$ cat config.mk
export PLATFORM = asap7
export DESIGN_NAME = b20_enum_ctrl
export DESIGN_NICKNAME = d
export VERILOG_FILES = /design/src/rtl/b20_pkg.sv /design/src/rtl/b20_job_fifo.sv /design/src/rtl/b20_enum_ctrl.sv
export SDC_FILE = /design/constraint.sdc
export NUM_CORES = 1
export LEC_CHECK = 0
export ABC_CLOCK_PERIOD_IN_PS = 500
export BUFFER_PORTS_ARGS = -buffer_cell BUFx4_ASAP7_75t_R
export CAP_MARGIN = 20
export CELL_PAD_IN_SITES_DETAIL_PLACEMENT = 0
export CELL_PAD_IN_SITES_GLOBAL_PLACEMENT = 1
export CORE_UTILIZATION = 40
export CORNER = WC
export CTS_BUF_LIST = BUFx8_ASAP7_75t_R
export DETAILED_ROUTE_END_ITERATION = 8
export PLACE_DENSITY = 0.88
export REMOVE_ABC_BUFFERS = 1
export SYNTH_ARGS = -nofsm -noshare
export SYNTH_HDL_FRONTEND = slang
export SYNTH_SLANG_ARGS = --single-unit
$ cat constraint.sdc
# times in ps, capacitances in fF
create_clock -name CLK -period 500 [get_ports CLK]
set_clock_uncertainty 15 [all_clocks]
set_input_delay 25 -clock CLK [delete_from_list [all_inputs] [get_ports CLK]]
set_output_delay 25 -clock CLK [all_outputs]
set_load 5 [all_outputs]
$ cat src/rtl/b20_pkg.sv
// Shared types and constants for the enumerator job controller.
package b20_pkg;

   localparam int KEY_W        = 20;
   localparam int CAND_PER_JOB = 2**15;

   typedef enum logic [1:0] {
      ST_IDLE = 2'd0,
      ST_LOAD = 2'd1,
      ST_RUN  = 2'd2
   } b20_state_e;

   // "bit" is a reserved word, so the target bit field is req_bit
   typedef struct packed {
      logic [3:0] idx;
      logic       req_bit;
   } b20_job_t;

endpackage

$ cat src/rtl/b20_job_fifo.sv
// Job queue: power-of-two depth, registered full/empty flags, synchronous flush.
module b20_job_fifo
   import b20_pkg::*;
#(
   parameter int DEPTH = 4
) (
   input  logic     CLK,
   input  logic     RESETn,
   input  logic     flush,
   input  logic     push,
   input  logic     pop,
   input  b20_job_t wr_data,
   output b20_job_t rd_data,
   output logic     full,
   output logic     empty
);

   localparam int PTR_W = $clog2(DEPTH);
   localparam logic [PTR_W:0] FULL_CNT = (PTR_W+1)'(DEPTH);

   b20_job_t         mem [DEPTH];
   logic [PTR_W-1:0] wr_ptr;
   logic [PTR_W-1:0] rd_ptr;
   logic [PTR_W:0]   count;
   logic [PTR_W:0]   count_nxt;
   logic             do_push;
   logic             do_pop;

   assign do_push = push & ~full;
   assign do_pop  = pop & ~empty;
   assign rd_data = mem[rd_ptr];

   always_comb begin
      count_nxt = count;
      if (do_push & ~do_pop)
         count_nxt = count + 1'b1;
      else if (do_pop & ~do_push)
         count_nxt = count - 1'b1;
   end

   always_ff @(posedge CLK or negedge RESETn) begin
      if (!RESETn) begin
         wr_ptr <= '0;
         rd_ptr <= '0;
         count  <= '0;
         full   <= 1'b0;
         empty  <= 1'b1;
      end else if (flush) begin
         wr_ptr <= '0;
         rd_ptr <= '0;
         count  <= '0;
         full   <= 1'b0;
         empty  <= 1'b1;
      end else begin
         if (do_push)
            wr_ptr <= wr_ptr + 1'b1;
         if (do_pop)
            rd_ptr <= rd_ptr + 1'b1;
         count <= count_nxt;
         full  <= (count_nxt == FULL_CNT);
         empty <= (count_nxt == '0);
      end
   end

   // Storage carries no reset; the head is only consumed when the queue is non-empty.
   always_ff @(posedge CLK) begin
      if (do_push)
         mem[wr_ptr] <= wr_data;
   end

endmodule

$ cat src/rtl/b20_enum_ctrl.sv
// Sequences queued {idx,bit} jobs through an external enumerator, streaming
// 2^CNT_W candidates per job to a valid/ready consumer.
//
//   state   | meaning
//   --------+-----------------------------------------------------------
//   ST_IDLE | no job active; leave when the queue holds a job
//   ST_LOAD | one cycle: pop head, latch idx/bit, clear enumerator/counter
//   ST_RUN  | candidate valid; advance enumerator on every handshake
module b20_enum_ctrl
   import b20_pkg::*;
#(
   parameter int JOB_DEPTH = 4,
   parameter int CNT_W     = 15
) (
   input  logic             CLK,
   input  logic             RESETn,
   input  logic             JOB_VALID,
   output logic             JOB_READY,
   input  logic [3:0]       JOB_IDX,
   input  logic             JOB_BIT,
   input  logic             ABORT,
   output logic [3:0]       ENUM_IDX,
   output logic             ENUM_BIT,
   output logic             ENUM_CLRn,
   output logic             ENUM_STB,
   input  logic [KEY_W-1:0] ENUM_KEY20,
   output logic             CAND_VALID,
   input  logic             CAND_READY,
   output logic [KEY_W-1:0] CAND_KEY20,
   output logic [3:0]       CAND_IDX,
   output logic             CAND_LAST,
   output logic             BUSY,
   output logic [15:0]      JOBS_DONE
);

   localparam logic [CNT_W-1:0] CNT_LAST = '1;

   b20_state_e       state_q;
   b20_state_e       state_d;
   logic [CNT_W-1:0] cnt_q;
   logic [15:0]      jobs_done_q;
   b20_job_t         job_q;
   b20_job_t         job_in;
   b20_job_t         fifo_head;
   logic             live_q;
   logic             fifo_full;
   logic             fifo_empty;
   logic             in_idle;
   logic             in_load;
   logic             in_run;
   logic             hs;
   logic             hs_eff;
   logic             job_done;
   logic             push;
   logic             pop;

   assign in_idle = (state_q == ST_IDLE);
   assign in_load = (state_q == ST_LOAD);
   assign in_run  = (state_q == ST_RUN);

   // ABORT wins over any handshake in the same cycle: nothing advances or completes.
   assign hs       = CAND_VALID & CAND_READY;
   assign hs_eff   = hs & ~ABORT;
   assign job_done = hs_eff & CAND_LAST;

   assign push = JOB_VALID & JOB_READY;
   assign pop  = in_load & ~ABORT;

   assign job_in.idx     = JOB_IDX;
   assign job_in.req_bit = JOB_BIT;

   // live_q holds JOB_READY and ENUM_CLRn low until the first edge after reset release.
   assign JOB_READY  = live_q & ~fifo_full & ~ABORT;
   assign ENUM_CLRn  = live_q & ~in_load;
   assign ENUM_STB   = hs_eff & ~CAND_LAST;
   assign ENUM_IDX   = job_q.idx;
   assign ENUM_BIT   = job_q.req_bit;
   assign CAND_IDX   = job_q.idx;
   assign CAND_VALID = in_run;
   assign CAND_LAST  = in_run & (cnt_q == CNT_LAST);
   assign CAND_KEY20 = ENUM_KEY20;
   assign BUSY       = ~in_idle | ~fifo_empty;
   assign JOBS_DONE  = jobs_done_q;

   b20_job_fifo #(
      .DEPTH (JOB_DEPTH)
   ) u_job_fifo (
      .CLK     (CLK),
      .RESETn  (RESETn),
      .flush   (ABORT),
      .push    (push),
      .pop     (pop),
      .wr_data (job_in),
      .rd_data (fifo_head),
      .full    (fifo_full),
      .empty   (fifo_empty)
   );

   always_comb begin
      state_d = state_q;
      if (ABORT) begin
         state_d = ST_IDLE;
      end else begin
         unique case (state_q)
            ST_IDLE: if (!fifo_empty) state_d = ST_LOAD;
            ST_LOAD: state_d = ST_RUN;
            ST_RUN:  if (job_done) state_d = fifo_empty ? ST_IDLE : ST_LOAD;
            default: state_d = ST_IDLE;
         endcase
      end
   end

   always_ff @(posedge CLK or negedge RESETn) begin
      if (!RESETn) begin
         state_q     <= ST_IDLE;
         cnt_q       <= '0;
         jobs_done_q <= '0;
         job_q       <= '0;
         live_q      <= 1'b0;
      end else begin
         live_q  <= 1'b1;
         state_q <= state_d;
         if (pop) begin
            job_q <= fifo_head;
            cnt_q <= '0;
         end else if (hs_eff) begin
            cnt_q <= cnt_q + 1'b1;
         end
         if (job_done)
            jobs_done_q <= jobs_done_q + 16'd1;
      end
   end

endmodule

==> Yosys cells after proc, flatten, opt, wreduce, memory -nomap -nowiden <==
Memory sizes are Yosys's and may differ from the RTL's. A register that Yosys moved wholly into a read port is not among the register bits.
Index checks and enable logic that the tools add are counted.
W data, S select, Z words.
{ "totals": {"regBits": 43, "ramBits": 20, "in_bits": 30, "output_inout_bits": 51, "mem_count": 1} }
{ "op_classes": {"addsub": 6, "eq_ne": 6, "mux": 18, "bitwise": 23, "n_reduce_logical": 7} }
{ "mem_list": {"columns": ["memory", "depth", "word_bits", "read_ports", "rd_clocked_by_memory_dff", "write_ports", "line_no", "rtl"], "rows": [
  ["u_job_fifo.mem", 4, 5, 1, 1, 1, "b20_job_fifo.sv:21", "b20_job_t mem [DEPTH];"]
]} }
{ "ops": {"columns": ["cell", "n"], "rows": [
  ["$mux W15", 2],
  ["$add A16 B1 Y16 const B", 1],
  ["$add A15 B1 Y15 const B", 1],
  ["$eq A15 B15 Y1 const B", 1],
  ["$and A1 B1 Y1", 14],
  ["$mux W2", 7],
  ["$mux W3", 3],
  ["$not A1 Y1", 8],
  ["$pmux W2 S3", 1],
  ["$reduce_bool A2 Y1", 3],
  ["$mux W1", 5],
  ["$add A2 B1 Y2 const B", 2],
  ["$add A3 B1 Y3 const B", 1],
  ["$eq A3 B3 Y1 const B", 1],
  ["$logic_not A3 Y1", 1],
  ["$ne A3 B2 Y1 const B", 1],
  ["$ne A3 B3 Y1 const B", 1],
  ["$sub A3 B1 Y3 const B", 1],
  ["$eq A2 B1 Y1 const B", 1],
  ["$eq A2 B2 Y1 const B", 1],
  ["$logic_not A2 Y1", 1],
  ["$reduce_and A2 Y1", 1],
  ["$logic_not A1 Y1", 1],
  ["$or A1 B1 Y1", 1]
]} }

==> Longest topological paths before layout <==
Gate-level depths: netlist of run 1.
{ "logic_depth": {"depth_word": 11, "ltp_mapped": 8, "ltp_nobuf": 5} }

==> Cells and area by module <==
A second synthesis of run 1 with hierarchy kept.
{ "hier_totals": {"cells_unflattened": 362, "area_unflattened_um2": 50.972} }
{ "modules_own_cells": {"columns": ["module", "n_inst", "cells_each", "area_each_um2"], "rows": [
  ["b20_enum_ctrl", 1, 204, 29.962],
  ["b20_job_fifo", 1, 158, 21.010]
]} }

==> Worst setup path after synthesis of run 1 <==
Ideal clock, no wire load.
{ "synth_path": {"path_kind": "flip-flop to flip-flop", "startpoint": "register cnt_q[0]", "endpoint": "register jobs_done_q[9] (netlist: JOBS_DONE[9])", "setup_ps": 39.8, "t_arrival_ps": 484.2, "t_required_ps": 445.2, "path_slack_ps": -39.1, "path_stages_with_launch": 7, "synth_period_minus_slack_ps": 539.1, "path_cell_list": "DFFASRHQNx1 OR4x1 OR5x2 OR5x1 BUFx6f OR4x1 XNOR2x1"} }
{ "synth_via": {"elab_chain_len": 3} }
{ "synth_rtl": {"columns": ["item", "line_no", "rtl"], "rows": [
  ["from (decl)", "b20_enum_ctrl.sv:40", "logic [CNT_W-1:0] cnt_q;"],
  ["from (signal assigned)", "b20_enum_ctrl.sv:127", "cnt_q <= cnt_q + 1'b1;"],
  ["$eq A15 B15 Y1", "b20_enum_ctrl.sv:80", "assign CAND_LAST = in_run & (cnt_q == CNT_LAST);"],
  ["$and A1 B1 Y1", "b20_enum_ctrl.sv:80", null],
  ["$and A1 B1 Y1", "b20_enum_ctrl.sv:64", "assign job_done = hs_eff & CAND_LAST;"],
  ["to (signal assigned)", "b20_enum_ctrl.sv:130", "jobs_done_q <= jobs_done_q + 16'd1;"],
  ["to (decl)", "b20_enum_ctrl.sv:41", "logic [15:0] jobs_done_q;"]
]} }
No other way between the ends.
A chain may end at the register's enable or synchronous reset.

==> Worst setup path after layout of run 1 <==
{ "layout_path": {"startpoint": "register cnt_q[3]", "endpoint": "output ENUM_STB"} }
{ "layout_via": {"elab_chain_len": 4} }
{ "layout_rtl": {"columns": ["item", "line_no", "rtl"], "rows": [
  ["$eq A15 B15 Y1", "b20_enum_ctrl.sv:80", null],
  ["$and A1 B1 Y1", "b20_enum_ctrl.sv:80", null],
  ["$not A1 Y1", "b20_enum_ctrl.sv:75", "assign ENUM_STB = hs_eff & ~CAND_LAST;"],
  ["$and A1 B1 Y1", "b20_enum_ctrl.sv:75", null],
  ["to (decl)", "b20_enum_ctrl.sv:25", "output logic ENUM_STB,"]
]} }
No other way between the ends.

==> flow_summary.ini, run 1 <==
[floorplan]
pin_count = 81
dieArea_um2 = 176
coreArea_um2 = 124
die-width_um = 13.3
rows = 41
initial_core_util = 0.408
die_h_um = 13.3

[cts]
htree_levels = 3
cts_tree = built
cts-root-buf = BUFx8
numCtsBuffers = 9
path_clk_slew_ps = 23
cts_buffer_depth = 2
cts.sinks = 68
clk_latency_ps = 77

[finish]
fill_cells = 646
syn_to_final_growth_pct = 22.5
instances_no_fill = 548
drive_gt1_frac = 0.373
insertedDiodeCount = 0
regArea_um2 = 24.0
multi_input_area_um2 = 21.7
nNetsFinal = 491
fin_area_um2 = 62.1
utilization = 0.499

[outcome]
status = finished, violations left
violations = negative setup slack

[synth]
synth_cells = 357
synth_cell_types = 29
synth_largest_area_cell = DFFASRHQNx1
synthFlopType = DFFASRHQNx1
synth_area_um2 = 50.7
synth-seq-area-share = 0.474
synth_top_area_frac = 0.359
syn_avg_cell_area_um2 = 0.142
yosysMostFrequentCell = DFFASRHQNx1
synth_common_cells = DFFASRHQNx1 (48), INVx1 (45), BUFx2 (39), NAND2x1 (21)
yosysWarnings = 1
ys_ff_latch = 68
synthTopCellsByArea = DFFASRHQNx1 (36%), DFFHQNx1 (12%), BUFx2 (5.6%)
async_flop_share = 0.706

[worst_setup_path]
path_class = reg -> out
end_kind = output port
path_max_fanout = 3
worstRegToRegCells = 7
r2r_slack_ps = -33
crit_arrival_ps = 506
timing.rr.end = JOBS_DONE[11]$_DFFE_PN0P_
cp-start-kind = flop
required_ps = 460
path_common_cell = OR5x2
crit-reg2reg-launch = cnt_q[3]$_DFFE_PN0P_
path_cells = OR4x1, OR5x2, OR5x2, BUFx3, AND3x1, BUFx6f
max_stage_delay_ps = 99
crit_slowest_cell = OR5x2

[routing]
drtPass1Iterations = 2
ant_nets = 0
vias = 3464
drc = 0
drt_iter0_markers = 82
drt-wirelength-per-cell_um = 1.66
finalWirelength_um = 909
via_per_inst = 6.32

[sta]
finalSetupViolCount = 11
clock.fmax_ghz = 1.83
relSlewSlack = 0.508
worst_slack_ps = -45.8
min_period_ps = 546
slew_viol_final = 0
tightestPinTransition_ps = 157
finalHoldViolCount = 0
rsz0062_at_grt = yes
fin_crit_sh = 1.09

[pwr]
pwr-share-seq = 0.417
p_sw_mw = 0.111
sw_frac_of_total = 0.323
powerDensity_nw_per_um2 = 5540
ir_drop_mv = 2.48
p_clk_frac = 0.295
p_int_mw = 0.232
p_leak_nw = 675
combinationalPowerShare = 0.288
power_mw = 0.344

[global_route]
grt_pass1_wl_um = 1520
grt_max_degree = 39
grt.overflow.total = 0
grt_util_all_layers = 0.0665
first_global_vias = 3278

[worst_hold_path]
hold_start = ABORT
hold_path_end = u_job_fifo.empty$_DFF_PN1_
hold_class = in -> reg
hold_depth = 3

[place]
portBuffers = 40
dp.cells = 513
placed_cell_area_um2 = 58.2
gp_congestion = 0.524
dp_hpwl_um = 654
post-place-ws_ps = -31.5

[run]
drv_cap = 0
[how the worst max path moves through the flow]
stage | startpoint | to | slack, ps | cells past startpoint
finish | cnt_q[3]$_DFFE_PN0P_ | ENUM_STB | -46 | 6
global route | cnt_q[1]$_DFFE_PN0P_ | ENUM_STB | -60 | 6
CTS | cnt_q[0]$_DFFE_PN0P_ | ENUM_STB | -50 | 6
detailed placement | cnt_q[2]$_DFFE_PN0P_ | JOBS_DONE[15]$_DFFE_PN0P_ | -32 | 5
global placement | cnt_q[3]$_DFFE_PN0P_ | JOBS_DONE[15]$_DFFE_PN0P_ | -26 | 5
floorplan | cnt_q[0]$_DFFE_PN0P_ | JOBS_DONE[15]$_DFFE_PN0P_ | -64 | 5
[power by group through the flow]
stage	combinational [mW]	sequential (mW)	clock (mW)
after global routing	0.104	0.145	0.107
after CTS	0.0983	0.144	0.103
after floorplan	0.0623	0.148	0
after global placement	0.0951	0.146	0
final	0.0990	0.143	0.101
after detailed placement	0.0963	0.146	0
[per-layer routing]
| layer | track usage | routed length (µm) |
|---|---|---|
| M3 | 0.129 | 444 |
| M5 | 0.0226 | 42 |
| M7 | 0 | 0 |
| M6 | 0.00917 | 13 |
| M2 | 0.141 | 324 |
| M4 | 0.0304 | 83 |
[repair_timing]
action | in CTS | in global routing
endpoints found under the hold margin | 70 | 0
setup buffers | 5 | 3
endpoints found under the setup margin | 18 | 18
hold buffers | 11 | 0
pin swaps | 5 | 5
[cells by family (layout without fill, tap and decap cells)]
| group | after synthesis | count (layout) | synth area share |
|---|---|---|---|
| AO/OA/AOI/OAI | 61 | 61 | 0.132 |
| XOR/XNOR | 24 | 24 | 0.0779 |
| buffers and inverters | 85 | 146 | 0.0978 |
| flip-flops | 68 | 68 | 0.474 |
| other | 1 | 49 | 0.000863 |
| AND/OR/NAND/NOR | 118 | 118 | 0.218 |
[cell usage in the layout (no fill, tap or decap)]
cell type,Yosys,routed
TIEHIx1,1,49
DFFASRHQNx1,48,48
INVx1,45,45
BUFx2,39,38
BUFx4,0,38
NAND2x1,21,21
OR3x1,20,20
AND2x2,20,20
DFFHQNx1,20,20
AO21x1,17,17
AND3x1,16,16
OA21x2,12,12
OA211x2,12,12
OR4x1,11,11
OAI21x1,10,10
XNOR2x2,10,10
AND4x1,9,9
BUFx8,0,9
AOI21x1,7,7
XNOR2x1,7,7
XOR2x2,7,7
NOR2x1,6,6
OR5x2,4,5
BUFx6f,1,5
OR5x1,5,4
INVx4,0,4
BUFx3,0,4
INVx3,0,3
OR4x2,3,3
OR2x2,2,2
AO221x1,1,1
AO31x2,1,1
AOI221x1,1,1
OR2x4,1,1
[per-stage QoR]
step	hold slack (ps)	setup TNS, ps
after global placement	35.3	-120
final	3.08	-265
after CTS	1.25	-274
after detailed placement	35.3	-176
after global routing	0.236	-408
after floorplan	-32.8	-443
[sequential cells by signal, summed over array words and instances (netlist names)]
name and count:
cnt_q 15, u_job_fifo.rd_ptr 2, u_job_fifo.mem 20, ENUM_BIT 1, live_q 1, CAND_IDX 4
u_job_fifo.full 1, u_job_fifo.count 3, u_job_fifo.empty 1, JOBS_DONE 16, u_job_fifo.wr_ptr 2, state_q 2
[critical path: cells and delay by family, from the launching register on]
family	cells	cell delay (ps)
buffers and inverters	2	68
DFF	1	92
and+or+nand+nor	4	270
[final cells by class]
cell class,instances,area share
clock inverter,7,0.00869
tap,82,0.0385
multi-input combinational,203,0.349
sequential,68,0.387
tie,49,0.0345
inverter,45,0.0322
timing repair buffer,85,0.124
clock buffer,9,0.0254
Power figures use the tool's default switching activity.
==> run 2, diff against run 1 <==
Settings changed: ABC_AREA set to 1, CAP_MARGIN 20 to unset, CTS_BUF_LIST BUFx8_ASAP7_75t_R to BUFx4_ASAP7_75t_R, PLACE_DENSITY 0.88 to 0.87.
==> run 2 against run 1 <==
  * The run now ends clean
  * Register-to-register slack better by 70 ps
  * Worst setup slack improved by 69 ps
  * Die area rose by 11%
  * Hold slack improved by 2.5 ps
  * Sequential share of layout area decreased by 2.7 points
  * Global-route usage up 0.16 points
  * Total power decreased by 1.7%
  * Utilization fell by 2.9 points
  * Sequential power hardly changed
  * Via count rose by 8.3%
  * Critical path type unchanged
==> flow_summary.ini, run 2 <==
[floorplan]
die_h_um = 14.0
die-width_um = 14.0
dieArea_um2 = 195
coreArea_um2 = 142
rows = 44
initial_core_util = 0.404
pin_count = 81

[finish]
drive_gt1_frac = 0.274
final_cell_mix = NOR2x1 (54), AO21x1 (53), TIEHIx1 (49), BUFx4 (49), DFFASRHQNx1 (48)
largest-register = u_job_fifo.mem
instances_no_fill = 602
syn_to_final_growth_pct = 16.3
nNetsFinal = 539
fill_cells = 735
final_common_cell = NOR2x1
fin_area_um2 = 66.7
insertedDiodeCount = 0
utilization = 0.470
largest_reg_flops = 20

[routing]
vias = 3751
finalWirelength_um = 1030
m2_length_um = 396
ant_nets = 0
m4_length_um = 94
routed.top_layer = M6
drtPass1Iterations = 3
drt_iter0_markers = 58
wl_m3_um = 488
drc = 0
drt-wirelength-per-cell_um = 1.71
via_per_inst = 6.23

[global_route]
first_global_vias = 3755
grt.overflow.total = 0
grt_max_degree = 49
grt_util_all_layers = 0.0681
grt_pass1_wl_um = 1700

[synth]
syn_avg_cell_area_um2 = 0.136
synthFlopType = DFFASRHQNx1
yosys.area_share.adder = 0
synth_xor_area_frac = 0.0450
synth_cell_types = 36
ys_ff_latch = 68
async_flop_share = 0.706
yosysMostFrequentCell = NOR2x1
synth-seq-area-share = 0.419
synth-simple-area-share = 0.267
yosysWarnings = 1
synthTopCellsByArea = DFFASRHQNx1 (32%), DFFHQNx1 (10%), NOR2x1 (8.2%)
synth-compound-area-share = 0.165
synth_cells = 422
synth_top_area_frac = 0.317
synth_area_um2 = 57.3
synth_common_cells = NOR2x1 (54), AO21x1 (53), DFFASRHQNx1 (48), INVx1 (46), BUFx2 (37)
synth_largest_area_cell = DFFASRHQNx1
synth_comb_area_leader = simple AND/OR/NAND/NOR gates

[worst_setup_path]
end_kind = output port
crit_arrival_ps = 437
required_ps = 460
path_max_fanout = 4
path_class = reg -> out
cp-start-kind = flop

[cts]
htree_levels = 3
cts_buffer_depth = 2
cts_tree = built
numCtsBuffers = 9
path_clk_slew_ps = 37
cts-root-buf = BUFx4
clk_latency_ps = 94
cts.sinks = 68

[place]
dp.cells = 564
post-place-ws_ps = 36.7
gp_congestion = 0.547
dp_hpwl_um = 741
portBuffers = 40
placed_cell_area_um2 = 63.4

[sta]
finalSetupViolCount = 0
finalSetupTns_ps = 0
rsz0062_at_grt = no
slew_viol_final = 0
finalHoldViolCount = 0
min_period_ps = 477
clock.fmax_ghz = 2.10
tightestPinTransition_ps = 151
fin_crit_sh = 0.954
worst_slack_ps = 22.9
relSlewSlack = 0.528

[pwr]
ir_drop_mv = 1.31
p_leak_nw = 757
powerDensity_nw_per_um2 = 5070

[worst_hold_path]
hold_class = in -> reg

[run]
drv_cap = 0

[outcome]
status = completed
==> run 2: cells by family (layout without fill, tap and decap cells) <==
| kind of cell | after synthesis | in the layout |
|---|---|---|
| simple gates | 149 | 149 |
| flops | 68 | 68 |
| buf+inv | 95 | 139 |
| other cells | 1 | 49 |
| compound gates | 93 | 93 |
| xor+xnor | 16 | 16 |
==> run 2: layer usage <==
layer	GRT usage	vias to the layer above
M1	-	1448
M2	0.145	2079
M3	0.134	155
M4	0.0290	49
M5	0.0198	20
M6	0.00866	0
M7	0	-
==> run 2: report_power, final <==
part	leakage, nW	internal, mW	switching [mW]
clock network	25.1	0.0314	0.0507
registers	159	0.125	0.0175
logic	572	0.0495	0.0633
==> run 2: timing repair <==
action | 4_1_cts | 5_1_grt
setup endpoints to repair | 2 | 1
hold buffers | 17 | 0
cloned | 0 | 0
hold endpoints to repair | 74 | 0
setup buffers | 4 | 1
==> run 2: path summary, 6_finish.rpt <==
path                                          from                          to  slack (ps)  depth (start not counted)
max                           cnt_q[0]$_DFFE_PN0P_                    ENUM_STB          23                          6
min                                          ABORT      state_q[0]$_DFFE_PN0P_           6                          4
max reg2reg                 state_q[0]$_DFFE_PN0P_    JOBS_DONE[3]$_DFFE_PN0P_          37                          8
min reg2reg                CAND_IDX[3]$_DFFE_PN0P_     CAND_IDX[3]$_DFFE_PN0P_          67                          1
max in group asynchronous                   RESETn  u_job_fifo.empty$_DFF_PN1_         385                          5
min in group asynchronous                   RESETn   JOBS_DONE[11]$_DFFE_PN0P_          24                          5
==> run 2: area by class of cell <==
type	instances	area (µm²)	share of cell area
clock inverter	7	0.627	0.00940
tap	88	2.57	0.0385
sequential	68	24.0	0.360
clock buffer	9	0.919	0.0138
timing repair buffer	69	6.46	0.0969
inverter	54	2.55	0.0383
tie	49	2.14	0.0321
multi-input combinational	258	27.4	0.411
==> run 2: through the flow <==
step | total power, mW | hold slack, ps
2_1_floorplan | 0.225 | -32.8
3_3_place_gp | 0.256 | 35.3
3_5_place_dp | 0.257 | 35.3
4_1_cts | 0.340 | 2.01
5_1_grt | 0.351 | 1.82
6_report | 0.338 | 5.54
==> run 2: critical path, stage by stage (launching register included) <==
cell and delay, ps:
DFFASRHQNx1 119, NOR2x2 33, NAND2x2 24, NOR2x1 33, AND4x1 63, NOR2x1 22
BUFx4 49
==> run 3, diff against run 2 <==
--- a/config.mk
+++ b/config.mk
@@ -11,11 +11,14 @@
 export CELL_PAD_IN_SITES_DETAIL_PLACEMENT = 0
 export CELL_PAD_IN_SITES_GLOBAL_PLACEMENT = 1
+export CORE_MARGIN = 2.5
 export CORE_UTILIZATION = 40
 export CORNER = WC
 export CTS_BUF_LIST = BUFx4_ASAP7_75t_R
 export DETAILED_ROUTE_END_ITERATION = 8
-export PLACE_DENSITY = 0.87
+export PLACE_DENSITY = 0.88
 export REMOVE_ABC_BUFFERS = 1
 export SYNTH_ARGS = -nofsm -noshare
 export SYNTH_HDL_FRONTEND = slang
+export SYNTH_HIERARCHICAL = 1
+export SYNTH_MINIMUM_KEEP_SIZE = 0
 export SYNTH_SLANG_ARGS = --single-unit
--- a/constraint.sdc
+++ b/constraint.sdc
@@ -4,3 +4,3 @@
 set_input_delay 25 -clock CLK [delete_from_list [all_inputs] [get_ports CLK]]
 set_output_delay 25 -clock CLK [all_outputs]
-set_load 5 [all_outputs]
+set_load 2 [all_outputs]
==> run 3 against run 2 <==
  * Sequential power about the same
  * Global-route usage decreased by 2.3 points
  * Hold slack improved by 4.5 ps
  * Sequential share of layout area increased by 1.2 points
  * Critical path type is now reg -> reg
  * Final cell count decreased by 2.8%
  * Non-clock buffer count decreased by 10
  * Combinational power decreased by 11%
  * Largest cell class unchanged
  * Register-to-register slack got worse by 10 ps
  * Maximum frequency increased by 0.84%
  * Cell area decreased by 3.1%
==> flow_summary.ini, run 3 <==
[global_route]
grt_pass1_wl_um = 1660
first_global_vias = 3348
grt.overflow.total = 0
grt_max_degree = 49
grt_util_all_layers = 0.0451

[synth]
synth_cell_types = 34
syn_avg_cell_area_um2 = 0.135
yosysMostFrequentCell = DFFASRHQNx1
synthTopCellsByArea = DFFASRHQNx1 (33%), DFFHQNx1 (10%), NAND2x1 (7.3%)
ys_ff_latch = 68
synth_common_cells = DFFASRHQNx1 (48), NAND2x1 (47), INVx1 (46), NOR2x1 (45), AO21x1 (43)
synth_top_area_frac = 0.325
synth_largest_area_cell = DFFASRHQNx1
synth-seq-area-share = 0.429
yosysWarnings = 33
synth_cells = 413
async_flop_share = 0.706
synth_area_um2 = 56.0
synthFlopType = DFFASRHQNx1

[worst_setup_path]
worstRegToRegCells = 9
crit_arrival_ps = 545
timing.rr.end = u_job_fifo/mem[1][0]$_DFFE_PP_
end_kind = flop
path_max_fanout = 10
cp-start-kind = flop
r2r_slack_ps = 27
crit-reg2reg-launch = u_job_fifo/full$_DFF_PN0_
required_ps = 572
path_class = reg -> reg

[worst_hold_path]
hold_depth = 4
hold_start = ABORT
hold_class = in -> reg
hold_path_end = u_job_fifo/count[1]$_DFF_PN0_

[finish]
insertedDiodeCount = 0
final_cell_mix = BUFx4 (50), TIEHIx1 (49), DFFASRHQNx1 (48), INVx1 (48), NAND2x1 (47)
fin_area_um2 = 64.6
drive_gt1_frac = 0.275
largest-register = u_job_fifo/mem
utilization = 0.473
final_common_cell = BUFx4
largest_reg_flops = 20
syn_to_final_growth_pct = 15.5
nNetsFinal = 524

[sta]
finalSetupTns_ps = 0
finalSetupViolCount = 0
slew_viol_final = 0
min_period_ps = 473
tightestPinTransition_ps = 134
rsz0062_at_grt = no
finalHoldViolCount = 0
relSlewSlack = 0.580
clock.fmax_ghz = 2.11
fin_crit_sh = 0.946

[routing]
drt-wirelength-per-cell_um = 1.72
vias = 3485
drt_iter0_markers = 93
drtPass1Iterations = 3
finalWirelength_um = 1010
drc = 0
via_per_inst = 5.96
ant_nets = 0

[run]
drv_cap = 0

[floorplan]
initial_core_util = 0.409
die-width_um = 16.8
dieArea_um2 = 283
coreArea_um2 = 137
die_h_um = 16.8
pin_count = 81
rows = 43

[pwr]
p_leak_nw = 687
power_mw = 0.319
powerDensity_nw_per_um2 = 4940
ir_drop_mv = 1.54

[cts]
cts.sinks = 68
cts_tree = built
cts-root-buf = BUFx4
cts_buffer_depth = 2
path_clk_slew_ps = 37
numCtsBuffers = 9
htree_levels = 3
clk_latency_ps = 94

[place]
dp_hpwl_um = 746
placed_cell_area_um2 = 61.9
gp_congestion = 0.518
portBuffers = 40

[outcome]
status = completed
run 3: logic make-up (layout without fill, tap and decap cells):
family / Yosys count / in the layout / share of synthesized area
compound gates: 81 / 81 / 0.144
buf+inv: 89 / 128 / 0.0972
flops: 68 / 68 / 0.429
simple gates: 156 / 156 / 0.279
other cells: 2 / 49 / 0.00156
xor+xnor: 17 / 17 / 0.0492
run 3: worst max path at each step:
stage | from | to | slack (ps)
finish | u_job_fifo/full$_DFF_PN0_ | u_job_fifo/mem[1][0]$_DFFE_PP_ | 27
global route | cnt_q[12]$_DFFE_PN0P_ | ENUM_STB | 7
CTS | state_q[1]$_DFFE_PN0P_ | ENUM_STB | 26
detailed placement | u_job_fifo/full$_DFF_PN0_ | u_job_fifo/mem[1][3]$_DFFE_PP_ | 35
global placement | state_q[1]$_DFFE_PN0P_ | JOBS_DONE[5]$_DFFE_PN0P_ | 43
floorplan | state_q[0]$_DFFE_PN0P_ | u_job_fifo/empty$_DFF_PN1_ | -51
run 3: power breakdown:
group          switching, mW  total [mW]  internal, mW
combinational         0.0489       0.101        0.0515
sequential            0.0162       0.143         0.126
clock                 0.0442      0.0754        0.0311
run 3: area by class of cell:
type                       instances  area (µm²)
fill                             684        72.1
tap                               86        2.51
inverter                          53        2.54
clock inverter                     6       0.379
clock buffer                      10        1.02
timing repair buffer              59        5.58
sequential                        68        24.0
tie                               49        2.14
multi-input combinational        254        26.4
run 3: layer usage:
layer	wire [µm]	GRT usage
M3	453	0.0824
M7	0	0
M4	105	0.0275
M2	400	0.0969
M6	15	0.00603
M5	34	0.0108
run 3: timing repair:
item,CTS,global route
hold endpoints to repair,75,0
endpoints found under the setup margin,0,0
setup buffers,0,0
hold buffers,17,0
run 3: critical path, cell delays in order (launching register included):
cell and delay [ps]:
DFFASRHQNx1 105, INVx1 20, INVx1 14, AND3x1 39, AND2x2 37, NAND2x2 35, INVx5 32, AND3x1 94
NOR2x1 34, AO21x1 38
run 3: through the flow:
step           instances  setup slack [ps]  hold WS, ps
2_1_floorplan        424             -51.2        -32.8
3_3_place_gp         552              43.4         35.1
3_5_place_dp         552              35.0         35.1
4_1_cts              585              25.6         7.23
5_1_grt              585              6.74         4.00
6_report             585              26.8         10.1
